This run uses the IHP SG13G2 PDK with a modified .lib file. The gates' delay, capacitance and power values were changed, so the results differ from those of the original IHP SG13G2. The other PDK files (.lef, .gds, wire RC) are unchanged.

`src/rtl/stream_mux_arb_if.sv`:
```
// Handshake bundle for stream_mux_arb: N valid/ready producer lanes and one registered consumer lane.
// "slave" is the mux side; "master" is the producer/consumer environment side.
interface stream_mux_arb_if #(
    parameter int WIDTH = 8,
    parameter int N     = 4
);
    localparam int SELW = $clog2(N);

    logic [N*WIDTH-1:0] in_data;
    logic [N-1:0]       in_valid;
    logic [N-1:0]       in_ready;
    logic [WIDTH-1:0]   out_data;
    logic [SELW-1:0]    out_sel;
    logic               out_valid;
    logic               out_ready;

    modport slave (
        input  in_data, in_valid, out_ready,
        output in_ready, out_data, out_sel, out_valid
    );

    modport master (
        output in_data, in_valid, out_ready,
        input  in_ready, out_data, out_sel, out_valid
    );
endinterface

```
`src/rtl/stream_mux_arb.sv`:
```
// N-channel stream mux with an internal arbiter and a one-slot registered output.
// Define STREAM_MUX_RR_EN for round-robin arbitration; otherwise lowest index wins.
module stream_mux_arb #(
    parameter int WIDTH = 8,
    parameter int N     = 4
) (
    input  logic            clk,
    input  logic            reset,
    stream_mux_arb_if.slave bus
);
    localparam int SELW = $clog2(N);

    typedef enum logic {EMPTY = 1'b0, FULL = 1'b1} slot_t;

    slot_t              r_state;
    logic [WIDTH-1:0]   r_data_p1;
    logic [SELW-1:0]    r_sel_p1;

    logic               w_take;
    logic               w_any;
    logic               w_accept;
    logic [SELW-1:0]    w_grant;
    logic [SELW-1:0]    w_idx;
    logic [N-1:0]       w_ready;
    logic [WIDTH-1:0]   w_data;

    assign w_take   = (r_state == EMPTY) || bus.out_ready;
    assign w_any    = |bus.in_valid;
    assign w_accept = w_take && w_any && !reset;

`ifdef STREAM_MUX_RR_EN
    logic [SELW-1:0]    r_ptr;
    logic               w_found;

    // Scan starts one past the last winner so every requester is reached within N accepts.
    always_comb begin
        w_grant = '0;
        w_idx   = '0;
        w_found = 1'b0;
        for (int k = 1; k <= N; k++) begin
            w_idx = SELW'((int'(r_ptr) + k) % N);
            if (!w_found && bus.in_valid[w_idx]) begin
                w_grant = w_idx;
                w_found = 1'b1;
            end
        end
    end
`else
    always_comb begin
        w_grant = '0;
        w_idx   = '0;
        for (int k = N - 1; k >= 0; k--) begin
            w_idx = SELW'(k);
            if (bus.in_valid[w_idx]) begin
                w_grant = w_idx;
            end
        end
    end
`endif

    assign w_data = bus.in_data[int'(w_grant)*WIDTH +: WIDTH];

    always_comb begin
        w_ready = '0;
        if (w_accept) begin
            w_ready[w_grant] = 1'b1;
        end
    end

    // Output slot: drains and refills on the same edge when both sides are ready.
    always_ff @(posedge clk or posedge reset) begin
        if (reset) begin
            r_state   <= EMPTY;
            r_data_p1 <= '0;
            r_sel_p1  <= '0;
`ifdef STREAM_MUX_RR_EN
            r_ptr     <= SELW'(N - 1);
`endif
        end else if (w_take) begin
            if (w_any) begin
                r_state   <= FULL;
                r_data_p1 <= w_data;
                r_sel_p1  <= w_grant;
`ifdef STREAM_MUX_RR_EN
                r_ptr     <= w_grant;
`endif
            end else begin
                r_state   <= EMPTY;
            end
        end
    end

    assign bus.in_ready  = w_ready;
    assign bus.out_data  = r_data_p1;
    assign bus.out_sel   = r_sel_p1;
    assign bus.out_valid = (r_state == FULL);
endmodule

```
`src/flat_wrapper.sv`:
```
// flat-port wrapper written by rule: the top's interface ports become plain ports
module stream_mux_arb_flat 
#(
    parameter int WIDTH = 8,
    parameter int N     = 4
)
  (clk, reset, bus_in_data, bus_in_valid, bus_out_ready, bus_in_ready, bus_out_data, bus_out_sel, bus_out_valid);
  stream_mux_arb_if #(.WIDTH(WIDTH), .N(N)) bus_i ();
  input  logic clk;
  input  logic reset;
  input wire logic [$bits(bus_i.in_data)-1:0] bus_in_data;
  input wire logic [$bits(bus_i.in_valid)-1:0] bus_in_valid;
  input wire logic [$bits(bus_i.out_ready)-1:0] bus_out_ready;
  output wire logic [$bits(bus_i.in_ready)-1:0] bus_in_ready;
  output wire logic [$bits(bus_i.out_data)-1:0] bus_out_data;
  output wire logic [$bits(bus_i.out_sel)-1:0] bus_out_sel;
  output wire logic [$bits(bus_i.out_valid)-1:0] bus_out_valid;
  assign bus_i.in_data = bus_in_data;
  assign bus_i.in_valid = bus_in_valid;
  assign bus_i.out_ready = bus_out_ready;
  assign bus_in_ready = bus_i.in_ready;
  assign bus_out_data = bus_i.out_data;
  assign bus_out_sel = bus_i.out_sel;
  assign bus_out_valid = bus_i.out_valid;
  stream_mux_arb #(.WIDTH(WIDTH), .N(N)) u_core (.clk(clk), .reset(reset), .bus(bus_i));
endmodule
```
`config.mk`:
```
export PLATFORM = ihp-sg13g2
export DESIGN_NAME = stream_mux_arb_flat
export DESIGN_NICKNAME = d
export VERILOG_FILES = /design/src/rtl/stream_mux_arb_if.sv /design/src/rtl/stream_mux_arb.sv /design/src/flat_wrapper.sv
export SDC_FILE = /design/constraint.sdc
export NUM_CORES = 1
export LEC_CHECK = 0
export BUFFER_PORTS_ARGS = -buffer_cell sg13g2_buf_2
export CAP_MARGIN = 20
export CORE_AREA = 18 18 81 84
export CTS_BUF_LIST = sg13g2_buf_2
export DETAILED_ROUTE_END_ITERATION = 8
export DIE_AREA = 0 0 99 102
export LIB_FILES = /design/modified/sg13g2_stdcell_typ_1p20V_25C.lib
export PLACE_DENSITY = 0.67
export SLEW_MARGIN = 20
export SYNTH_ARGS = -nofsm -noshare
export SYNTH_HDL_FRONTEND = slang
export SYNTH_SLANG_ARGS = --single-unit
```
`constraint.sdc`:
```
create_clock -name clk -period 1.53 [get_ports clk]
set_input_delay 0.306 -clock clk [delete_from_list [all_inputs] [get_ports clk]]
set_output_delay 0.306 -clock clk [all_outputs]
set_load 0.02 [all_outputs]
```
`ihp-sg13g2_excerpts/config.mk`:
```
# Excerpt of ihp-sg13g2/config.mk
# The design's config.mk overrides what is set with ?=.
export DONT_USE_CELLS += \
sg13g2_lgcp_1 \
sg13g2_sighold \
sg13g2_slgcp_1 \
sg13g2_dfrbp_2
export MIN_ROUTING_LAYER    ?= Metal2
export MAX_ROUTING_LAYER    ?= Metal5
```
`ihp-sg13g2_excerpts/tech.lef`:
```
# Excerpt of ihp-sg13g2/lef/sg13g2_tech.lef
LAYER Metal2
  TYPE ROUTING ;
  DIRECTION VERTICAL ;
  PITCH 0.48 ;
  WIDTH 0.20 ;
END Metal2
LAYER Metal3
  TYPE ROUTING ;
  DIRECTION HORIZONTAL ;
  PITCH 0.42 ;
  WIDTH 0.20 ;
END Metal3
LAYER Metal4
  TYPE ROUTING ;
  DIRECTION VERTICAL ;
  PITCH 0.48 ;
  WIDTH 0.20 ;
END Metal4
LAYER Metal5
  TYPE ROUTING ;
  DIRECTION HORIZONTAL ;
  PITCH 0.42 ;
  WIDTH 0.20 ;
END Metal5
# Excerpt of ihp-sg13g2/lef/sg13g2_stdcell.lef
SITE CoreSite
  CLASS CORE ;
  SIZE 0.48 BY 3.78 ;
END CoreSite
```
`ihp-sg13g2_excerpts/setRC.tcl`:
```
# Excerpt of ihp-sg13g2/setRC.tcl
# kohm/um and pF/um, for estimates until the routed wires are extracted.
set_layer_rc -layer Metal2 -resistance 2.53519E-03 -capacitance 1.69121E-04
set_layer_rc -layer Metal3 -resistance 1.54329E-03 -capacitance 1.82832E-04
set_layer_rc -layer Metal4 -resistance 6.31424E-04 -capacitance 1.66454E-04
set_layer_rc -layer Metal5 -resistance 6.84051E-04 -capacitance 8.57431E-05
set_wire_rc -signal -resistance 2.07259E-03 -capacitance 1.73072E-04
set_wire_rc -clock -resistance 2.48603E-03 -capacitance 1.44812E-04
```
`ihp-sg13g2_excerpts/modified/cells.lib`:
```
/* Modified .lib (not the original IHP SG13G2 values) */
/* Excerpt of the modified library that the flow read. It holds, for a selection of cell families,
   the type with the most instances after synthesis (run 1). Some cells of the worst setup path
   after synthesis (run 1) are included. Some of that path's arcs have their delay table, with only
   the index points near the path's slews and loads. Of an arc's conditions, only those that set its
   delay on the path are kept. The other tables are samples, cut to their first index points. Other
   cells, attributes and tables are omitted. */
/* /design/modified/sg13g2_stdcell_typ_1p20V_25C.lib (modified) */
library (sg13g2_stdcell_typ_1p20V_25C) {
  delay_model : table_lookup;
  capacitive_load_unit (1,pf);
  leakage_power_unit : "1pW";
  time_unit : "1ns";
  voltage_unit : "1V";
  nom_voltage : 1.2;
  power_lut_template (POWER_7x7ds1) {
    variable_1 : input_transition_time;
    variable_2 : total_output_net_capacitance;
  }
  lu_table_template (TIMING_DELAY_7x7ds1) {
    variable_1 : input_net_transition;
    variable_2 : total_output_net_capacitance;
  }
  power_lut_template (passive_POWER_7x1ds1) {
    variable_1 : input_transition_time;
  }
  cell (sg13g2_a21oi_1) {
    area : 9.072;
    cell_leakage_power : 106.464;
    pin (Y) {
      direction : "output";
      function : "!((A1*A2)+B1)";
      internal_power () {
        related_pin : "B1";
        rise_power (POWER_7x7ds1) {
          index_1 ("0.0186, 0.0966");
          index_2 ("0.001, 0.0234");
          values ( \
            "0.00163154, 0.00195706", \
            "0.00158829, 0.00177601" \
          );
        }
      }
    }
    pin (A1) {
      direction : "input";
      capacitance : 0.00304406;
    }
    pin (A2) {
      direction : "input";
      capacitance : 0.00307998;
    }
    pin (B1) {
      direction : "input";
      capacitance : 0.00290707;
    }
  }
  cell (sg13g2_a21oi_2) {
    area : 14.5152;
    pin (Y) {
      direction : "output";
      function : "!((A1*A2)+B1)";
      timing () {
        related_pin : "B1";
        timing_sense : negative_unate;
        timing_type : combinational;
        when : "(A1 * !A2)";
        cell_fall (TIMING_DELAY_7x7ds1) {
          index_1 ("0.174, 0.3294");
          index_2 ("0.001, 0.0468");
          values ( \
            "0.0667238, 0.206872", \
            "0.0834577, 0.275803" \
          );
        }
      }
    }
    pin (A1) {
      direction : "input";
      capacitance : 0.00587117;
    }
    pin (A2) {
      direction : "input";
      capacitance : 0.00614108;
    }
    pin (B1) {
      direction : "input";
      capacitance : 0.00569651;
    }
  }
  cell (sg13g2_and3_1) {
    area : 12.7008;
    cell_leakage_power : 199.46;
    pin (X) {
      direction : "output";
      function : "(A*B*C)";
      timing () {
        related_pin : "C";
        timing_sense : positive_unate;
        timing_type : combinational;
        cell_fall (TIMING_DELAY_7x7ds1) {
          index_1 ("0.0186, 0.0966, 0.174");
          index_2 ("0.001, 0.0234");
          values ( \
            "0.0905535, 0.167428", \
            "0.140953, 0.21877", \
            "0.17511, 0.254727" \
          );
        }
      }
      internal_power () {
        related_pin : "C";
        rise_power (POWER_7x7ds1) {
          index_1 ("0.0186, 0.0966");
          index_2 ("0.001, 0.0234, 0.039");
          values ( \
            "0.00727294, 0.00753307, 0.00754452", \
            "0.00711557, 0.00737712, 0.00738533" \
          );
        }
      }
    }
    pin (A) {
      direction : "input";
      capacitance : 0.00248501;
    }
    pin (B) {
      direction : "input";
      capacitance : 0.00246412;
    }
    pin (C) {
      direction : "input";
      capacitance : 0.00247203;
    }
  }
  cell (sg13g2_buf_1) {
    area : 7.2576;
    cell_leakage_power : 137.896;
    pin (X) {
      direction : "output";
      function : "A";
    }
    pin (A) {
      direction : "input";
      capacitance : 0.00201442;
    }
  }
  cell (sg13g2_buf_16) {
    area : 45.36;
    pin (X) {
      direction : "output";
      function : "A";
      timing () {
        related_pin : "A";
        timing_sense : positive_unate;
        timing_type : combinational;
        cell_fall (TIMING_DELAY_7x7ds1) {
          index_1 ("0.0186, 0.0966");
          index_2 ("0.001, 0.3744");
          values ( \
            "0.0782724, 0.160654", \
            "0.124195, 0.208181" \
          );
        }
      }
    }
    pin (A) {
      direction : "input";
      capacitance : 0.0151744;
    }
  }
  cell (sg13g2_buf_8) {
    area : 23.5872;
    pin (X) {
      direction : "output";
      function : "A";
      timing () {
        related_pin : "A";
        timing_sense : positive_unate;
        timing_type : combinational;
        cell_fall (TIMING_DELAY_7x7ds1) {
          index_1 ("0.0186, 0.0966, 0.174");
          index_2 ("0.001, 0.1872");
          values ( \
            "0.0781706, 0.159444", \
            "0.124246, 0.207019", \
            "0.154922, 0.240379" \
          );
        }
      }
    }
    pin (A) {
      direction : "input";
      capacitance : 0.00762354;
    }
  }
  cell (sg13g2_dfrbpq_1) {
    area : 48.9888;
    cell_leakage_power : 576.883;
    pin (Q) {
      direction : "output";
      function : "IQ";
      timing () {
        related_pin : "CLK";
        timing_sense : non_unate;
        timing_type : rising_edge;
        cell_rise (TIMING_DELAY_7x7ds1) {
          index_1 ("0.0186, 0.0966");
          index_2 ("0.001, 0.0234, 0.039");
          values ( \
            "0.176633, 0.250358, 0.299305", \
            "0.219088, 0.293463, 0.342541" \
          );
        }
      }
    }
    pin (CLK) {
      direction : "input";
      capacitance : 0.00318513;
      internal_power () {
        rise_power (passive_POWER_7x1ds1) {
          index_1 ("0.0186, 0.0966, 0.174");
          values ( \
            "0.00961072, 0.00927463, 0.0092976" \
          );
        }
      }
    }
    pin (D) {
      direction : "input";
      capacitance : 0.00163256;
    }
    pin (RESET_B) {
      direction : "input";
      capacitance : 0.00584966;
    }
    ff (IQ,IQN) {
      clear : "RESET_B'";
      clocked_on : "CLK";
      next_state : "D";
    }
  }
  cell (sg13g2_inv_1) {
    area : 5.4432;
    cell_leakage_power : 64.2633;
    pin (Y) {
      direction : "output";
      function : "!(A)";
      timing () {
        related_pin : "A";
        timing_sense : negative_unate;
        timing_type : combinational;
        cell_rise (TIMING_DELAY_7x7ds1) {
          index_1 ("0.0186, 0.0966, 0.174");
          index_2 ("0.001, 0.0234");
          values ( \
            "0.0351656, 0.145174", \
            "0.0681151, 0.217818", \
            "0.0845754, 0.275361" \
          );
        }
      }
    }
    pin (A) {
      direction : "input";
      capacitance : 0.00240866;
    }
  }
  cell (sg13g2_mux2_1) {
    area : 18.144;
    cell_leakage_power : 332.558;
    pin (X) {
      direction : "output";
      function : "(!S*A0)+(S*A1)";
      timing () {
        related_pin : "A0";
        timing_sense : positive_unate;
        timing_type : combinational;
        cell_rise (TIMING_DELAY_7x7ds1) {
          index_1 ("0.0186, 0.0966");
          index_2 ("0.001, 0.0234");
          values ( \
            "0.0715415, 0.135491", \
            "0.103701, 0.167952" \
          );
        }
      }
    }
    pin (A0) {
      direction : "input";
      capacitance : 0.00278055;
    }
    pin (A1) {
      direction : "input";
      capacitance : 0.00288461;
    }
    pin (S) {
      direction : "input";
      capacitance : 0.00505031;
    }
  }
  cell (sg13g2_nand2_1) {
    area : 7.2576;
    cell_leakage_power : 69.8712;
    pin (Y) {
      direction : "output";
      function : "!(A*B)";
      timing () {
        related_pin : "A";
        timing_sense : negative_unate;
        timing_type : combinational;
        cell_rise (TIMING_DELAY_7x7ds1) {
          index_1 ("0.0186, 0.0966, 0.174");
          index_2 ("0.001, 0.0234");
          values ( \
            "0.0213549, 0.0816487", \
            "0.0410833, 0.121742", \
            "0.0509285, 0.15351" \
          );
        }
      }
    }
    pin (A) {
      direction : "input";
      capacitance : 0.00222217;
    }
    pin (B) {
      direction : "input";
      capacitance : 0.00229315;
    }
  }
  cell (sg13g2_nor2_1) {
    area : 7.2576;
    cell_leakage_power : 67.168;
    pin (Y) {
      direction : "output";
      function : "!(A+B)";
    }
    pin (A) {
      direction : "input";
      capacitance : 0.00264539;
    }
    pin (B) {
      direction : "input";
      capacitance : 0.00253958;
    }
  }
  cell (sg13g2_nor4_2) {
    area : 21.7728;
    pin (Y) {
      direction : "output";
      function : "!(A+B+C+D)";
      timing () {
        related_pin : "B";
        timing_sense : negative_unate;
        timing_type : combinational;
        cell_rise (TIMING_DELAY_7x7ds1) {
          index_1 ("0.0186, 0.0966");
          index_2 ("0.001, 0.0468");
          values ( \
            "0.148963, 0.533693", \
            "0.184481, 0.571071" \
          );
        }
      }
    }
    pin (A) {
      direction : "input";
      capacitance : 0.00501023;
    }
    pin (B) {
      direction : "input";
      capacitance : 0.00497393;
    }
    pin (C) {
      direction : "input";
      capacitance : 0.00493469;
    }
    pin (D) {
      direction : "input";
      capacitance : 0.00481455;
    }
  }
  cell (sg13g2_o21ai_1) {
    area : 9.072;
    cell_leakage_power : 117.775;
    pin (Y) {
      direction : "output";
      function : "!((A1+A2)*B1)";
      timing () {
        related_pin : "A1";
        timing_sense : negative_unate;
        timing_type : combinational;
        cell_rise (TIMING_DELAY_7x7ds1) {
          index_1 ("0.0186, 0.0966");
          index_2 ("0.001, 0.0234");
          values ( \
            "0.0588205, 0.196792", \
            "0.0839065, 0.225308" \
          );
        }
      }
    }
    pin (A1) {
      direction : "input";
      capacitance : 0.00380985;
    }
    pin (A2) {
      direction : "input";
      capacitance : 0.00377488;
    }
    pin (B1) {
      direction : "input";
      capacitance : 0.00362688;
    }
  }
  cell (sg13g2_or2_1) {
    area : 9.072;
    cell_leakage_power : 140.172;
    pin (X) {
      direction : "output";
      function : "(A+B)";
      timing () {
        related_pin : "A";
        timing_sense : positive_unate;
        timing_type : combinational;
        cell_rise (TIMING_DELAY_7x7ds1) {
          index_1 ("0.0186, 0.0966");
          index_2 ("0.001, 0.0234");
          values ( \
            "0.076095, 0.16516", \
            "0.126266, 0.216038" \
          );
        }
      }
    }
    pin (A) {
      direction : "input";
      capacitance : 0.00222187;
    }
    pin (B) {
      direction : "input";
      capacitance : 0.00206741;
    }
  }
}
```
Results with the modified .lib:
# ---- Cells and area after synthesis (run 1), for the excerpt's cell types
# lib_cell count area_um2
set synth_cells_by_type {}
lappend synth_cells_by_type {a21oi_1 12 108.9}
lappend synth_cells_by_type {dfrbpq_1 11 538.9}
lappend synth_cells_by_type {nand2_1 10 72.6}
lappend synth_cells_by_type {o21ai_1 9 81.6}
lappend synth_cells_by_type {nor2_1 9 65.3}
lappend synth_cells_by_type {and3_1 8 101.6}
lappend synth_cells_by_type {buf_1 4 29.0}
lappend synth_cells_by_type {inv_1 3 16.3}
lappend synth_cells_by_type {or2_1 2 18.1}
lappend synth_cells_by_type {buf_16 1 45.4}
lappend synth_cells_by_type {buf_8 1 23.6}
lappend synth_cells_by_type {nor4_2 1 21.8}
lappend synth_cells_by_type {mux2_1 1 18.1}
lappend synth_cells_by_type {a21oi_2 1 14.5}
lappend synth_cells_by_type {{other types (7)} 22 255.8}
lappend synth_cells_by_type {{all cells} 95 1411.6}

# ---- Worst setup path after synthesis (run 1), arc by arc
# OpenSTA, ideal clock, no wires.
dict set report synth_path_start {
  kind {input to output}
  port_arrival_ns 0.3060
}
# lib_cell pins edge_in_out input_slew_ns fanout load_pF cell_delay_ns out_arrival_ns
set synth_path_arcs {}
lappend synth_path_arcs {buf_16 {A -> X} {fall -> fall} 0.0000 10 0.0266 0.0730 0.3790}
lappend synth_path_arcs {nor4_2 {B -> Y} {fall -> rise} 0.0252 2 0.0082 0.2127 0.5916}
lappend synth_path_arcs {a21oi_2 {B1 -> Y} {rise -> fall} 0.1830 10 0.0297 0.1574 0.7490}
lappend synth_path_arcs {buf_8 {A -> X} {fall -> fall} 0.1592 10 0.0320 0.1632 0.9122}
lappend synth_path_arcs {and3_1 {C -> X} {fall -> fall} 0.0407 1 0.0200 0.1703 1.0825}
dict set report synth_path_end {
  arrival_ns 1.0825
  t_required_ns 1.2240
  setup_slack_ns 0.1415
}

Results with the modified .lib:
==> results.yml, run 1 <==
status:
  status: "complete, no violations"
placed_design:
  globalplace.congestion: 0.5859
  io_buffers: 53
  postPlaceCellArea_mm2: 0.001885
  dp_hpwl_um: 3423
die:
  pin_count: 54
  die_y_um: 102
  dieArea_mm2: 0.01010
  n_tap_cell: 0
  die_w_um: 99
  initial_core_util: 0.3520
  core_area_mm2: 0.004010
  rows: 17
layout:
  n_fill_cell: 270
  insertedDiodeCount: 0
  regArea_um2: 538.9
  multi_input_comb_area_um2: 751.2
  synthToLayoutAreaGrowth_pct: 35.99
  final_core_util: 0.4787
  design_area_mm2: 0.001920
  drive_gt1_frac: 0.3987
  final_nets: 198
logic_synthesis:
  synth-seq-cells: 11
  avgSynthCellArea_um2: 14.86
  synth_top_cell_by_area: "dfrbpq_1"
  synthTopCellsByArea: "dfrbpq_1, a221oi_1, a21oi_1"
  synth_top_area_share: 0.3817
  synth.distinct_cells: 21
  synth_warnings: 1
  seq_area_frac_synth: 0.3817
  synth_cells: 95
  netlist_area_mm2: 0.001412
  syn_nets: 134
clock_tree:
  clock-sinks: 11
  cts_buffer_depth: 2
  clkLatencyLatePin_ns: 0.20
  hold_buffers: 0
  cts_resized: 0
  numCtsBuffers: 3
  cts.clk_slew.worst_paths_ns: 0.08
  root_buffer: "buf_2"
  htreeDepth: 1
  cts_tree: "built"
  cts_setup_buffers: 0
sta:
  drv_fanout: 0
  fmax_mhz: 683.9
  skew_ns: 0.0002802
  finalCritPeriodShare: 0.9557
  fin_tns_setup_ns: 0
  tightest_slew_ns: 0.3065
  slew_headroom: 0.8778
  setup_viol: 0
  slew_viol_final: 0
  rsz0062_at_grt: "no"
  hold_slack_ns: 0.3542
  period_minus_slack_ns: 1.462
  hold_viol: 0
detailed_routing:
  wl_um: 3877
  drtIter0Drc: 31
  ant_nets: 0
  dr_wl_metal4_um: 17
  drc: 0
  route.vias.total: 854
  wl_per_cell_um: 24.54
  via_per_inst: 5.405
  firstDrtPassIters: 4
  detail_route.wirelength.metal2_um: 2009
  wl_metal3_um: 1850
worst_setup_path:
  r2r_start: "u_core.bus.out_valid"
  cp_cell_sequence: "buf_2, or2_1, o21ai_1, and3_1, buf_2"
  rr_worst_depth: 5
  cpMostUsedCell: "buf_2"
  crit_path_top_delay_cell: "and3_1"
  worstPathRequired_ns: 1.22
  worstSetupStartpointType: "input port"
  crit_path_max_fanout: 6
  worstSetupPathType: "in2out"
  cpPeakStageDelay_ns: 0.23
  timing.rr.end: "u_core.bus.out_data[4]"
  worstPathArrival_ns: 1.16
  end_kind: "primary output"
  r2r_slack_ns: 0.45
min_path:
  hold_depth: 1
  hold_path.class: "reg2reg"
  hold_end: "u_core.bus.out_sel[0]"
  hp-start: "u_core.bus.out_sel[0]"
grt:
  grt_max_degree: 9
  antenna_found_initial: 0
  grt.total_usage: 0.05330
  overflow: 0
  grt_pass1_vias: 924
  grt_pass1_wl_um: 5904
power:
  p_per_area_mw_per_mm2: 339.4
  p_leak_uw: 0.1519
  max-vdd-ir-drop_v: 0.0006013
job:
  max_cap_violations: 0
==> area by class of cell <==
class	instances	area share
multi-input combinational	74	0.3913
inverter	4	0.01229
sequential	11	0.2807
timing repair buffer	65	0.2987
clock inverter	1	0.002836
clock buffer	3	0.01418
==> state kept, by name, indices dropped and copies added (netlist names) <==
signal	cells
u_core.bus.out_valid	1
u_core.bus.out_sel	2
u_core.bus.out_data	8
==> routing by layer <==
layer / GRT usage / share of wire
Metal3: 0.09142 / 0.48
Metal2: 0.1246 / 0.52
Metal5: 0 / 0
Metal4: 0 / 0.0044
==> cells by family after synthesis <==
logic type | count (synthesis) | synth area share
AND/OR/NAND/NOR | 43 | 0.2918
AO/OA/AOI/OAI | 30 | 0.2275
flip-flops | 11 | 0.3817
buffers and inverters | 10 | 0.08612
multiplexers | 1 | 0.01285
==> metrics by stage <==
stage	power, µW	std cells	setup slack, ns
2_1_floorplan	469.0	95	0.1415
3_3_place_gp	548.2	154	0.09379
3_5_place_dp	552.3	154	0.03373
4_1_cts	655.7	158	0.06743
5_1_grt	685.8	158	0.01908
6_report	651.5	158	0.06778
==> how the worst max path moves through the flow <==
stage / from / endpoint / slack [ns] / depth (start not counted)
after floorplan: bus_in_valid[1] / bus_in_ready[0] / 0.14 / 5
after CTS: bus_in_valid[1] / bus_in_ready[1] / 0.07 / 5
after detailed placement: bus_in_valid[0] / u_core.bus.out_data[3] / 0.03 / 7
final: bus_in_valid[2] / bus_in_ready[0] / 0.07 / 5
after global placement: bus_in_valid[1] / bus_in_ready[1] / 0.09 / 5
after global routing: bus_in_valid[2] / bus_in_ready[0] / 0.02 / 5
==> worst max-delay path: cells and delay by family <==
kind	cells	cell delay (ns)
buf+inv	2	0.23
compound gates	1	0.19
simple gates	2	0.43
==> placed cells by master (no fill, tap or decap), drive strengths merged, types with 2 or more instances in the layout <==
master,instances
a21oi,13
o21ai,9
and3,8
nor2,10
or2,2
nand2b,8
inv,5
a221oi,8
dfrbpq,11
buf,68
nand2,10
nor4,3
==> cells in the mapped netlist <==
| master | number |
|---|---|
| buf_16 | 1 |
| o21ai_1 | 9 |
| dfrbpq_1 | 11 |
| nor4_1 | 2 |
| nor2_2 | 1 |
| buf_8 | 1 |
| or2_1 | 2 |
| a221oi_1 | 8 |
| and3_1 | 8 |
| nor4_2 | 1 |
| nand2b_1 | 8 |
| nand3b_1 | 1 |
| nor2_1 | 9 |
| a21oi_1 | 12 |
| and4_1 | 1 |
| inv_1 | 3 |
| nand2_1 | 10 |
| buf_1 | 4 |
| a21oi_2 | 1 |
| mux2_1 | 1 |
| inv_2 | 1 |
==> where the power goes <==
part	switching (µW)	internal, µW
Clock	61.0	47.6
Sequential	10.8	362
Combinational	86.6	83.9
Power figures use the tool's default switching activity.
==> run 2, diff against run 1 <==
--- a/config.mk
+++ b/config.mk
@@ -13,6 +13,7 @@
 export DIE_AREA = 0 0 99 102
 export LIB_FILES = /design/modified/sg13g2_stdcell_typ_1p20V_25C.lib
 export PLACE_DENSITY = 0.67
+export REMOVE_ABC_BUFFERS = 1
 export SLEW_MARGIN = 20
 export SYNTH_ARGS = -nofsm -noshare
 export SYNTH_HDL_FRONTEND = slang
Results with the modified .lib:
==> results.yml, run 2 (synthesized netlist as in run 1, its figures left out) <==
sta:
  fin_tns_setup_ns: 0
  tightest_slew_ns: 0.2727
  fmax_mhz: 698.6
  setup_viol: 0
  skew_ns: 0.01026
  period_minus_slack_ns: 1.431
  rsz0062_at_grt: "no"
  finalCritPeriodShare: 0.9356
  slew_headroom: 0.8912
  slew_viol_final: 0
  drv_fanout: 0
  hold_viol: 0
layout:
  final_core_util: 0.4787
  largest_reg_flops: 8
  synthToLayoutAreaGrowth_pct: 35.99
  instances_no_fill: 156
  insertedDiodeCount: 0
  mostFrequentLayoutCells: "buf_2, a21oi_1, dfrbpq_1"
  drive_gt1_frac: 0.4038
  n_fill_cell: 260
  final_nets: 196
  design_area_mm2: 0.001920
  layout_commonest_cell: "buf_2"
worst_setup_path:
  r2r_slack_ns: 0.53
  worstSetupStartpointType: "input port"
  worstPathRequired_ns: 1.22
  worstSetupPathType: "in2out"
  crit_path_max_fanout: 7
  end_kind: "primary output"
  rr_worst_depth: 5
  timing.rr.end: "u_core.bus.out_data[3]"
  worstPathArrival_ns: 1.13
  r2r_start: "u_core.bus.out_valid"
detailed_routing:
  wl_per_cell_um: 24.42
  drtIter0Drc: 51
  drc: 0
  firstDrtPassIters: 4
  wl_um: 3810
  ant_nets: 0
  via_per_inst: 5.526
  route.vias.total: 862
die:
  pin_count: 54
  core_area_mm2: 0.004010
  initial_core_util: 0.3520
  die_w_um: 99
  dieArea_mm2: 0.01010
  rows: 17
  n_tap_cell: 0
  die_y_um: 102
job:
  max_cap_violations: 0
placed_design:
  globalplace.congestion: 0.5818
  io_buffers: 53
  dp_hpwl_um: 3292
  dp.cells: 152
  postPlaceCellArea_mm2: 0.001887
min_path:
  hold_end: "u_core.bus.out_sel[0]"
  hp-start: "u_core.bus.out_sel[0]"
  hold_depth: 1
  hold_path.class: "reg2reg"
grt:
  overflow: 0
  grt_pass1_vias: 921
  grt_pass1_wl_um: 5652
  grt_max_degree: 9
  antenna_found_initial: 0
  grt.total_usage: 0.05131
clock_tree:
  cts_setup_buffers: 0
  htreeDepth: 1
  clkLatencyLatePin_ns: 0.21
  hold_buffers: 0
  cts_resized: 0
  numCtsBuffers: 3
  cts_tree: "built"
  clock-sinks: 11
  cts.clk_slew.worst_paths_ns: 0.07
  root_buffer: "buf_2"
  cts_buffer_depth: 2
power:
  p_per_area_mw_per_mm2: 339.8
  p_leak_uw: 0.1527
  max-vdd-ir-drop_v: 0.001291
status:
  status: "complete, no violations"
[run 2: how the worst max path moves through the flow]
stage | startpoint | endpoint | cells past startpoint
5_1_grt | bus_in_valid[0] | bus_in_ready[2] | 5
3_3_place_gp | bus_in_valid[2] | u_core.bus.out_data[6] | 6
6_report | bus_in_valid[0] | bus_in_ready[2] | 5
2_1_floorplan | reset | bus_in_ready[2] | 2
3_5_place_dp | bus_in_valid[0] | bus_in_ready[2] | 5
4_1_cts | bus_in_valid[0] | bus_in_ready[2] | 5
[run 2: routing by layer]
metal	GRT usage	routed length, µm	vias to the layer above
Metal4	0.0004701	70	0
Metal2	0.1222	1986	370
Metal5	0	0	-
Metal1	-	-	473
Metal3	0.08584	1753	19
[run 2: area by class of cell]
class / instances / area [µm²] / area share
clock buffer: 3 / 27.22 / 0.01418
timing repair buffer: 63 / 573.4 / 0.2987
multi-input combinational: 74 / 751.2 / 0.3913
clock inverter: 1 / 5.443 / 0.002836
inverter: 4 / 23.59 / 0.01229
sequential: 11 / 538.9 / 0.2807
[run 2: report_power, final]
group | switching, µW | internal [µW] | total, µW
Sequential | 9.87 | 362 | 371
Combinational | 87.3 | 85.8 | 173
Clock | 60.1 | 47.5 | 108
[run 2: through the flow]
step / setup WS (ns) / hold WS [ns] / total power [µW]
3_3_place_gp: 0.1228 / 0.3331 / 549.6
5_1_grt: 0.005243 / 0.3645 / 686.1
3_5_place_dp: 0.09548 / 0.3288 / 552.3
6_report: 0.09852 / 0.3486 / 652.3
2_1_floorplan: 0.1518 / 0.3861 / 454.0
4_1_cts: 0.09326 / 0.3544 / 658.0
[run 2: critical path, cell delays in order]
cell	delay (ns)
buf_2	0.12
nor4_2	0.26
a21oi_2	0.14
and4_1	0.17
buf_2	0.13
